--- config.mk ---
export PLATFORM = asap7
export DESIGN_NAME = memory_stage
export DESIGN_NICKNAME = d
export VERILOG_FILES = /design/src/rtl/memory_stage.sv
export SDC_FILE = /design/constraint.sdc
export NUM_CORES = 1
export LEC_CHECK = 0
export BUFFER_PORTS_ARGS = -buffer_cell BUFx3_ASAP7_75t_R
export CAP_MARGIN = 20
export CORE_MARGIN = 1.2
export CORE_UTILIZATION = 50
export CORNER = TC
export DETAILED_ROUTE_END_ITERATION = 8
export PLACE_DENSITY = 0.89
export SLEW_MARGIN = 0
export SYNTH_ARGS = -nofsm -noshare
export SYNTH_HDL_FRONTEND = slang
export SYNTH_SLANG_ARGS = --single-unit
--- constraint.sdc ---
# times in ps, capacitances in fF
create_clock -name clk -period 765 [get_ports clk]
set_input_delay 114.75 -clock clk [delete_from_list [all_inputs] [get_ports clk]]
set_output_delay 114.75 -clock clk [all_outputs]
set_load 5 [all_outputs]
--- src/rtl/memory_stage.sv ---
`default_nettype none
// ============================================================================
// Module : memory_stage
// Desc   : Pipeline MEM stage: request/grant/valid data-memory handshake with
//          stall, 8-bit timeout, sticky error and halt flags. Defining
//          MEMORY_STAGE_ALIGN_CHECK_EN rejects odd byte addresses.
// Rev    : 1.0 - initial release
// ============================================================================
module memory_stage (
  input  logic        clk,
  input  logic        rst,
  input  logic        inValid,
  input  logic [15:0] addr,
  input  logic [15:0] writeData,
  input  logic        memRead,
  input  logic        memWrite,
  input  logic        halt,
  output logic        memReq,
  output logic        memWe,
  output logic [15:0] memAddr,
  output logic [15:0] memWdata,
  input  logic        memGrant,
  input  logic        memValid,
  input  logic [15:0] memRdata,
  output logic [15:0] readDataOut,
  output logic        stall,
  output logic        memErr,
  output logic        haltOut
);

  localparam logic [1:0] S_IDLE = 2'd0;
  localparam logic [1:0] S_REQ  = 2'd1;
  localparam logic [1:0] S_WAIT = 2'd2;
  localparam logic [1:0] S_DONE = 2'd3;

  // Last counted value before the counter would reach 255.
  localparam logic [7:0] C_TO_LAST = 8'd254;

  logic [1:0]  r_state;
  logic [1:0]  w_next;
  logic [7:0]  r_to;
  logic        r_rd;
  logic        r_halt_pend;
  logic        r_memWe;
  logic [15:0] r_memAddr;
  logic [15:0] r_memWdata;
  logic [15:0] r_rdata;
  logic        r_memErr;
  logic        r_haltOut;

  logic w_access;
  logic w_misalign;
  logic w_timeout;

  assign w_access  = inValid & (memRead | memWrite) & ~r_haltOut;
  assign w_timeout = (r_to == C_TO_LAST);

`ifdef MEMORY_STAGE_ALIGN_CHECK_EN
  assign w_misalign = addr[0];
`else
  assign w_misalign = 1'b0;
`endif

  always_ff @(posedge clk) begin
    if (rst) begin
      r_state <= S_IDLE;
    end else begin
      r_state <= w_next;
    end
  end

  // A valid response beats the timeout; the timeout beats a late grant.
  always_comb begin
    w_next = r_state;
    case (r_state)
      S_IDLE: begin
        if (w_access) begin
          w_next = w_misalign ? S_DONE : S_REQ;
        end
      end
      S_REQ: begin
        if (w_timeout) begin
          w_next = S_DONE;
        end else if (memGrant) begin
          w_next = S_WAIT;
        end
      end
      S_WAIT: begin
        if (memValid || w_timeout) begin
          w_next = S_DONE;
        end
      end
      S_DONE:  w_next = S_IDLE;
      default: w_next = S_IDLE;
    endcase
  end

  always_comb begin
    stall  = 1'b0;
    memReq = 1'b0;
    case (r_state)
      S_IDLE: stall = w_access;
      S_REQ: begin
        stall  = 1'b1;
        memReq = 1'b1;
      end
      S_WAIT:  stall = 1'b1;
      default: stall = 1'b0;
    endcase
  end

  always_ff @(posedge clk) begin
    if (rst) begin
      r_to        <= 8'd0;
      r_rd        <= 1'b0;
      r_halt_pend <= 1'b0;
      r_memWe     <= 1'b0;
      r_memAddr   <= 16'd0;
      r_memWdata  <= 16'd0;
      r_rdata     <= 16'd0;
      r_memErr    <= 1'b0;
      r_haltOut   <= 1'b0;
    end else begin
      case (r_state)
        S_IDLE: begin
          if (w_access) begin
            r_memAddr   <= addr;
            r_memWdata  <= writeData;
            r_memWe     <= memWrite;
            r_rd        <= memRead & ~memWrite;
            r_halt_pend <= halt;
            r_to        <= 8'd0;
            if ((memRead && memWrite) || w_misalign) begin
              r_memErr <= 1'b1;
            end
            if (w_misalign && memRead && !memWrite) begin
              r_rdata <= 16'd0;
            end
          end else if (inValid && halt) begin
            r_haltOut <= 1'b1;
          end
        end
        S_REQ: begin
          r_to <= r_to + 8'd1;
          if (w_timeout) begin
            r_memErr <= 1'b1;
            if (r_rd) begin
              r_rdata <= 16'd0;
            end
          end
        end
        S_WAIT: begin
          r_to <= r_to + 8'd1;
          if (memValid) begin
            if (r_rd) begin
              r_rdata <= memRdata;
            end
          end else if (w_timeout) begin
            r_memErr <= 1'b1;
            if (r_rd) begin
              r_rdata <= 16'd0;
            end
          end
        end
        S_DONE: begin
          if (r_halt_pend) begin
            r_haltOut <= 1'b1;
          end
          r_halt_pend <= 1'b0;
        end
        default: r_halt_pend <= 1'b0;
      endcase
    end
  end

  assign memWe       = r_memWe;
  assign memAddr     = r_memAddr;
  assign memWdata    = r_memWdata;
  assign readDataOut = r_rdata;
  assign memErr      = r_memErr;
  assign haltOut     = r_haltOut;

endmodule
`default_nettype wire

# Word level (Yosys, flattened, before mapping)
# Index checks and enable logic that the tools add are counted.
# totals
out_inout_bits	53
register_bits	63
inputBits	56
# classes
n_mux	25
n_reduce_logical	16
n_addsub	1
n_bitwise	6
n_eq_ne	13
# ops
operator	n
16-bit 2-to-1 mux	4
16-bit case mux with 2 select lines	1
8-bit case mux with 2 select lines	1
2-bit != test (second input constant)	7
1-bit 2-to-1 mux	9
8-bit by 1-bit adder with 8-bit output (second input constant)	1
8-bit equality test (second input constant)	1
2-bit 2-to-1 mux	4
8-bit 2-to-1 mux	1
2-bit case mux with 4 select lines	1
2-bit AND reduction	4
4-bit AND reduction	2
3-bit != test (second input constant)	2
1-bit case mux with 2 select lines	3
2-bit nonzero test	3
2-bit equality test (second input constant)	2
1-bit AND	3
1-bit case mux with 3 select lines	1
3-bit AND reduction	1
3-bit nonzero test	1
2-bit by 1-bit equality test with 1-bit output (second input constant)	1
1-bit logical AND	2
2-bit logical NOT	1
1-bit inverter	2
3 further kinds	3

# Depth between registers and ports, before layout
# Gate-level depths: netlist of run 1.
# depth
word_depth	5
depth_mapped	6
ltp_nobuf	5

# Worst setup path before layout of run 1
# OpenSTA, ideal clock, no wires.
# synth_path
path_kind	input-to-output
startpoint	in inValid
endpoint	out stall
arrival_ps	198.1
t_required_ps	650.2
path_stages	3
setup_slack_ps	452.2
n_path_buf	0
cell_sequence	OA211x2 -> OAI21x1 -> INVx1
# synth_between
elab_chain_len	3
# synth_lines
element	line	source
from (decl)	12	input logic inValid,
1-bit AND (2 in a row)	55	assign w_access = inValid & (memRead | memWrite) & ~r_haltOut;
1-bit case mux with 2 select lines	101	case (r_state)
to (decl)	26	output logic stall,
# Every way passes these cells.

# Worst setup path after layout of run 1
# Same ends and word-level chain as after synthesis.

==> results_dict.tcl, run 1 <==
set metrics [dict create \
    numPlacedInstances 477 \
    arrival_ps 362 \
    nFillCells 405 \
    cts.clk_slew.worst_paths_ps 34 \
    hold_viol 0 \
    wl_um 907 \
    final.period_utilization_pct 62.3 \
    hpwl_um 660 \
    yosys.area.top_type_share_pct 44.4 \
    synth_area_per_cell_um2 0.127 \
    diodes 0 \
    ys_async_sr_fraction_pct 0 \
    max_freq_ghz 2.10 \
    required_ps 650 \
    setup.worst_path.start_class "input pin" \
    cts_setup_buffers 0 \
    crit_type "in2out" \
    layout_commonest_cell "BUFx3" \
    yosysSeqAreaShare_pct 44.4 \
    skew_ps 5.43 \
    rows 33 \
    ys_ff_latch 63 \
    syn_to_final_growth_pct 28.0 \
    synth_ff_type "DFFHQNx1" \
    clock_latency_ps 62 \
    cts_buffer_depth 2 \
    rsz0062_at_grt "false" \
    syn_nets 382 \
    dieWidth_um 11.5 \
    cts_root_buf "BUFx2" \
    final_cell_mix "109 x BUFx3, 63 x INVx1, 63 x DFFHQNx1" \
    core_um2 80.4 \
    worstSetupEndpointType "primary output" \
    grt_usage_pct 8.27 \
    layout.cells.non_filler 493 \
    syn_inst 326 \
    die_area_um2 132 \
    pin_count 109 \
    p_leak_nw 53.6 \
    final_layout_size_suffix_gt1_share_pct 53.4 \
    vias_per_cell 6.56 \
    ir_drop_v 0.00158 \
    powerDensity_nw_per_um2 6110 \
    nets 478 \
    cts_hold_buf 0 \
    critPathMaxFanout 38 \
    min_path_type "in2reg" \
    setup-violations-final 0 \
    cap_violations 0 \
    yosysTopAreaCell "DFFHQNx1" \
    slew_viol_final 0 \
    finalSetupTns_ps 0 \
    drtIter0Drc 124 \
    cts_tree "built" \
    ys.warnings.count 1 \
    r2r_setup_slack_ps 347 \
    post_cts_resized 0 \
    grt_pass1_wl_mm 1.44 \
    status "finished, final reports clean" \
    tightest_slew_ps 233 \
    grt_pass1_vias 3080 \
    die_h_um 11.5 \
    postRouteAntennaNets 0 \
    drtPass1Iterations 3 \
    synth.cell_area_um2 41.3 \
    ys_top_cells_by_area "DFFHQNx1 44%, OA211x2 15%, AO21x1 8.0%" \
    slew_headroom_pct 27.2 \
    start_util_pct 51.5 \
    wl_per_cell_um 1.84 \
    power_w 0.000323 \
    numPortBuffers 108 \
    drc 0 \
    num_vias 3234 \
    gr-total-overflow 0 \
    gp_congestion 0.521 \
    grt_max_degree 39 \
    cts_num_sinks 63 \
    final_util_pct 65.9 \
    ys_types 27 \
    htreeDepth 3 \
    numCtsBuffers 9 \
    min_period_ps 476 \
]
==> cell usage after synthesis (2+ instances only) <==
master,instances
AND4x1,2
NOR2x1,4
OA21x2,21
AO21x1,38
INVx1,63
AO32x1,2
DFFHQNx1,63
NAND2x1,4
OR5x1,2
BUFx2,21
AND2x2,21
OAI21x1,6
OA211x2,53
OR3x1,2
AND3x1,7
OR2x2,4
OR4x1,3
==> through the flow <==
step	hold slack, ps	cell area, µm²	setup WS (ps)
after floorplan	66.4	41.3	452
after global placement	63.9	50.8	291
after detailed placement	64.7	50.8	286
after CTS	56.8	52.9	286
after global routing	54.7	52.9	272
final	57.4	52.9	289
==> critical path, cell delays in order <==
cell     delay (ps)
BUFx3            14
OA211x2          78
OAI21x1          74
INVx1            41
BUFx3            36
==> cells by family (layout without fill, tap and decap cells) <==
logic type | Yosys count | in the layout | synth area share, %
compound gates | 125 | 125 | 32.5
xor+xnor | 2 | 2 | 0.776
buf+inv | 87 | 188 | 11.6
flops | 63 | 63 | 44.4
simple gates | 49 | 49 | 10.7
==> per-layer routing <==
layer | global-route usage (%) | wire length, µm
M6 | 0 | 0
M7 | 0 | 0
M5 | 3.55 | 46
M3 | 14.2 | 385
M2 | 19.3 | 368
M4 | 4.01 | 107
==> registers in the layout, indices dropped and copies added, names as in the netlist <==
name	cells
memAddr	16
memWdata	16
readDataOut	16
r_to	8
r_state	2
haltOut	1
memErr	1
memWe	1
r_halt_pend	1
r_rd	1
==> layout make-up <==
class	instances	area [µm²]	area share, %
Timing Repair Buffer	109	9.54	18.0
Clock inverter	2	0.146	0.275
Clock buffer	14	2.01	3.80
Sequential cell	63	18.4	34.7
Multi-Input combinational cell	176	18.2	34.4
Tap cell	66	1.92	3.64
Inverter	63	2.76	5.21
==> report_power, final <==
part / switching, W / total, W / internal (W)
registers: 0.00000744 / 0.000126 / 0.000118
clock network: 0.0000369 / 0.0000876 / 0.0000508
logic: 0.0000602 / 0.000110 / 0.0000498
total: 0.000105 / 0.000323 / 0.000219
==> worst paths after layout <==
path,cells past startpoint,to,start
min reg2reg,2,memErr,memErr
min,2,r_rd,rst
max,5,stall,inValid
max reg2reg,4,r_to[1],r_state[1]
(Power assumes the default switching activity.)
==> run 2, diff against run 1 <==
- CORE_UTILIZATION: 50 -> 46
- PLACE_DENSITY: 0.89 -> 0.87
- clock period: 765 -> 400 ps (I/O delays scaled with it)
==> results_dict.tcl, run 2 (same netlist as run 1, synthesis figures left out) <==
set metrics [dict create \
    status "finished, final reports clean" \
    hpwl_um 710 \
    rr_worst_depth 4 \
    power_w 0.000586 \
    final.period_utilization_pct 83.1 \
    postRouteAntennaNets 0 \
    rr_endpoint "readDataOut[14]" \
    post_cts_resized 0 \
    setup-violations-final 0 \
    wl_m3_um 419 \
    grt_usage_pct 8.09 \
    drc 0 \
    pin_count 109 \
    max_freq_ghz 3.01 \
    clock_latency_ps 61 \
    skew_ps 5.48 \
    layout_commonest_cell "BUFx3" \
    finalSetupTns_ps 0 \
    wl_m4_um 110 \
    grt_max_degree 37 \
    slew_viol_final 0 \
    tightest_slew_ps 164 \
    slew_headroom_pct 48.7 \
    rsz0062_at_grt "false" \
    multi_input_area_um2 18.2 \
    critPathMaxFanout 12 \
    dpl-instance-area_um2 51.2 \
    cts.clk_slew.worst_paths_ps 32 \
    wl_um 932 \
    powerDensity_nw_per_um2 11100 \
    cap_violations 0 \
    vias_per_cell 6.55 \
    wl_per_cell_um 1.87 \
    hold_depth 3 \
    final_layout_size_suffix_gt1_share_pct 53.8 \
    numPortBuffers 108 \
    diodes 0 \
    min_path_type "in2reg" \
    drtIter0Drc 65 \
    die_area_um2 141 \
    dieWidth_um 11.9 \
    cts_buffer_depth 2 \
    cts_num_sinks 63 \
    p_leak_nw 53.3 \
    rows 34 \
    top_layer "M5" \
    die_h_um 11.9 \
    grt_pass1_wl_mm 1.45 \
    cts_tree "built" \
    gp_congestion 0.537 \
    worstHoldEndpoint "r_state[1]" \
    num_vias 3266 \
    r2r_setup_slack_ps 90 \
    nFillCells 442 \
    required_ps 340 \
    r2r_start "r_to[5]" \
    worstSetupEndpointType "primary output" \
    arrival_ps 272 \
    hold_viol 0 \
    cts_setup_buffers 0 \
    cts_hold_buf 0 \
    drtPass1Iterations 3 \
    min_from "rst" \
    final_cell_mix "112 x BUFx3, 63 x INVx1, 63 x DFFHQNx1" \
    nets 483 \
    m2_length_um 330 \
    crit_type "reg2out" \
    syn_to_final_growth_pct 27.9 \
    setup.worst_path.start_class "register" \
    final_cell_area_um2 52.9 \
    gr-total-overflow 0 \
    ir_drop_v 0.00340 \
    start_util_pct 47.9 \
    setup_slack_ps 67.6 \
    min_period_ps 332 \
    numCtsBuffers 9 \
    dp_slack_ps 97.4 \
    core_um2 86.3 \
    htreeDepth 3 \
    grt_pass1_vias 3180 \
    seqCellArea_um2 18.4 \
    cts_root_buf "BUFx2" \
]
run 2: worst max-delay path by stage:
stage	startpoint	endpoint	depth (start not counted)
after CTS	r_state[1]	stall	4
final	r_state[1]	stall	4
after global placement	inValid	haltOut	6
after global routing	r_state[1]	stall	4
after detailed placement	r_to[5]	readDataOut[15]	4
after floorplan	r_to[5]	readDataOut[10]	6
run 2: cell type report:
type | count | area share (%)
sequential | 63 | 34.7
inverter | 63 | 5.21
tap | 68 | 3.75
multi-input combinational | 176 | 34.4
clock inverter | 1 | 0.138
clock buffer | 14 | 2.84
timing repair buffer | 114 | 18.9
run 2: critical path, cell delays in order, from the launching register on:
cell and delay [ps]:
DFFHQNx1 97, OR2x2 40, OAI21x1 14, INVx1 27
BUFx3 32
run 2: per-layer routing:
layer | vias to the layer above | global-route usage (%)
M1 | 1306 | -
M2 | 1689 | 17.9
M3 | 204 | 14.8
M4 | 67 | 2.73
M5 | 0 | 4.52
M6 | 0 | 0
M7 | - | 0
run 2: where the power goes:
part	internal [W]	total [W]	switching, W
registers	0.000226	0.000240	0.0000142
clock network	0.0000637	0.000129	0.0000652
logic	0.0000997	0.000217	0.000117
total	0.000390	0.000586	0.000196
run 2: per-stage QoR:
stage / cells / utilization [%] / hold slack, ps
detailed placement: 483 / 59.4 / 66.9
global placement: 483 / 59.4 / 66.9
global route: 499 / 61.3 / 17.5
floorplan: 326 / - / 54.7
CTS: 498 / 61.2 / 3.07
finish: 499 / 61.3 / 23.4
==> run 3, diff against run 2 <==
- ABC_AREA: default -> 1
- CORE_UTILIZATION: 46 -> 47
- PLACE_DENSITY: 0.87 -> 0.88
- clock period: 400 -> 290 ps (I/O delays scaled with it)
==> results_dict.tcl, run 3 <==
set metrics [dict create \
    nFillCells 432 \
    critPathMaxStageDelay_ps 68 \
    tightest_slew_ps 110 \
    p_int_w 0.000649 \
    drtPass1Iterations 2 \
    ys_types 21 \
    seqPwrFrac_pct 36.0 \
    layout.cells.non_filler 590 \
    pin_count 109 \
    numCtsBuffers 9 \
    rsz0062_at_grt "false" \
    arrival_ps 233 \
    ys_async_sr_fraction_pct 0 \
    diodes 0 \
    dieWidth_um 12 \
    syn_inst 348 \
    worstSetupEndpointType "primary output" \
    final_layout_size_suffix_gt1_share_pct 46.0 \
    power_frac_comb_pct 45.2 \
    finalSetupTns_ps 0 \
    yosysMostFrequentCell "INVx1" \
    ir_drop_v 0.00458 \
    synth_comb_area_leader "compound AO/OA/AOI/OAI gates" \
    holdWs_ps 8.10 \
    ys.warnings.count 1 \
    cts_root_buf "BUFx2" \
    yosysTopAreaCell "DFFHQNx1" \
    postRouteAntennaNets 0 \
    setup-violations-final 0 \
    slew_viol_final 0 \
    nets 571 \
    grt_pass1_wl_mm 1.58 \
    start_util_pct 48.0 \
    layout_commonest_cell "BUFx3" \
    min_path_type "in2reg" \
    cts_tree "built" \
    grt_pass1_vias 3420 \
    drtIter0Drc 62 \
    rr_worst_depth 8 \
    hold_viol 0 \
    final_cell_mix "120 x BUFx3, 66 x INVx1, 62 x DFFHQNx1" \
    syn_nets 404 \
    drc 0 \
    switchingPower_w 0.000411 \
    clkPwrFrac_pct 18.8 \
    htreeDepth 3 \
    crit_type "reg2out" \
    status "finished, final reports clean" \
    die_area_um2 144 \
    setup.worst_path.start_class "register" \
    numPlacedInstances 519 \
    hpwl_um 695 \
    final.period_utilization_pct 95.4 \
    crit_chain "XOR2x2 > AOI21x1 > INVx2 > BUFx6f" \
    cts_num_sinks 63 \
    wl_per_cell_um 1.63 \
    hold_depth 3 \
    cts_buffer_depth 2 \
    die_h_um 12 \
    switching_share_pct 38.8 \
    power_w 0.00106 \
    max_freq_ghz 3.61 \
    cap_violations 0 \
    cts.clk_slew.worst_paths_ps 36 \
    grt_usage_pct 8.35 \
    synth_area_per_cell_um2 0.124 \
    multi_input_area_um2 20.6 \
    gr-total-overflow 0 \
    synth_ff_type "DFFHQNx1" \
    syn_to_final_growth_pct 39.4 \
    seqCellArea_um2 18.4 \
    critPathSlowestCell "DFFHQNx2" \
    wl_um 964 \
    yosys.area.top_type_share_pct 42.4 \
    required_ps 247 \
    synth-simple-area-share_pct 18.4 \
    p_leak_nw 57.6 \
    ys_top_cells_by_area "DFFHQNx1 42%, AOI21x1 15%, NAND2x1 10%" \
    critPathMaxFanout 6 \
    grt_max_degree 46 \
    synth.cell_area_um2 43.3 \
    clock_latency_ps 64 \
    slew_headroom_pct 65.6 \
    num_vias 3380 \
    rows 35 \
    synth_xor_area_share_pct 0.370 \
    powerDensity_nw_per_um2 17600 \
    numPortBuffers 108 \
    gp_congestion 0.549 \
    synthAdderAreaFrac_pct 0 \
    synth_compound_area_share_pct 28.8 \
    ys_ff_latch 63 \
    ys_top_cells_by_count "66 x INVx1, 63 x DFFHQNx1, 57 x AOI21x1" \
    skew_ps 6.11 \
    min_period_ps 277 \
    yosysSeqAreaShare_pct 42.4 \
    core_um2 90.3 \
    vias_per_cell 5.73 \
]
run 3: area by class of cell:
| class | instances | area share (%) |
|---|---|---|
| multi-input combinational | 201 | 34.1 |
| sequential | 63 | 30.5 |
| timing repair buffer | 172 | 24.0 |
| inverter | 68 | 5.00 |
| tap | 70 | 3.38 |
| clock buffer | 12 | 2.34 |
| clock inverter | 4 | 0.652 |
run 3: kinds of logic after synthesis:
family,Yosys count
XOR/XNOR,1
buffers and inverters,84
AND/OR/NAND/NOR,89
AO/OA/AOI/OAI,111
flip-flops,63
run 3: what timing repair did:
| action | in CTS | in global routing |
|---|---|---|
| endpoints found under the setup margin | 1 | 1 |
| hold endpoints to repair | 48 | 1 |
| gates resized for setup | 1 | 2 |
| hold buffers | 48 | 1 |
| pin swaps | 1 | 1 |
| setup buffers | 3 | 3 |
run 3: worst paths after layout:
kind	from	slack (ps)	end
worst max-delay path	r_state[1]	13	stall
worst min-delay path	halt	8	r_halt_pend
worst max register to register	r_to[0]	29	readDataOut[5]
worst min register to register	memAddr[4]	53	memAddr[4]
run 3: metrics by stage:
step | util [%] | cell area [µm²] | worst slack, ps
after floorplan | - | 43.3 | 23.0
after global placement | 60.2 | 54.4 | 37.9
after detailed placement | 60.2 | 54.4 | 32.2
after CTS | 66.4 | 60.0 | 0.645
after global routing | 66.8 | 60.4 | 0.424
final | 66.8 | 60.4 | 13.2
run 3: critical path: cells and delay by family (launching register included):
family | cells | cell delay (ps)
xor gates and xnor gates | 1 | 48
buffers and inverters | 2 | 36
AOI/OAI and AO/OA | 1 | 18
DFF | 1 | 68
run 3: power groups by stage:
stage | clock network [W] | logic (W) | registers [W]
floorplan | 0 | 0.000326 | 0.000393
global placement | 0 | 0.000432 | 0.000396
detailed placement | 0 | 0.000435 | 0.000398
CTS | 0.000199 | 0.000461 | 0.000382
global route | 0.000209 | 0.000500 | 0.000385
finish | 0.000199 | 0.000480 | 0.000382
run 3: layer usage:
layer / GRT usage, % / up-vias / wire (µm)
M1: - / 1418 / -
M5: 3.79 / 0 / 45
M4: 5.98 / 52 / 133
M2: 15.9 / 1724 / 341
M3: 15.6 / 186 / 444
M7: 0 / - / 0
M6: 0 / 0 / 0
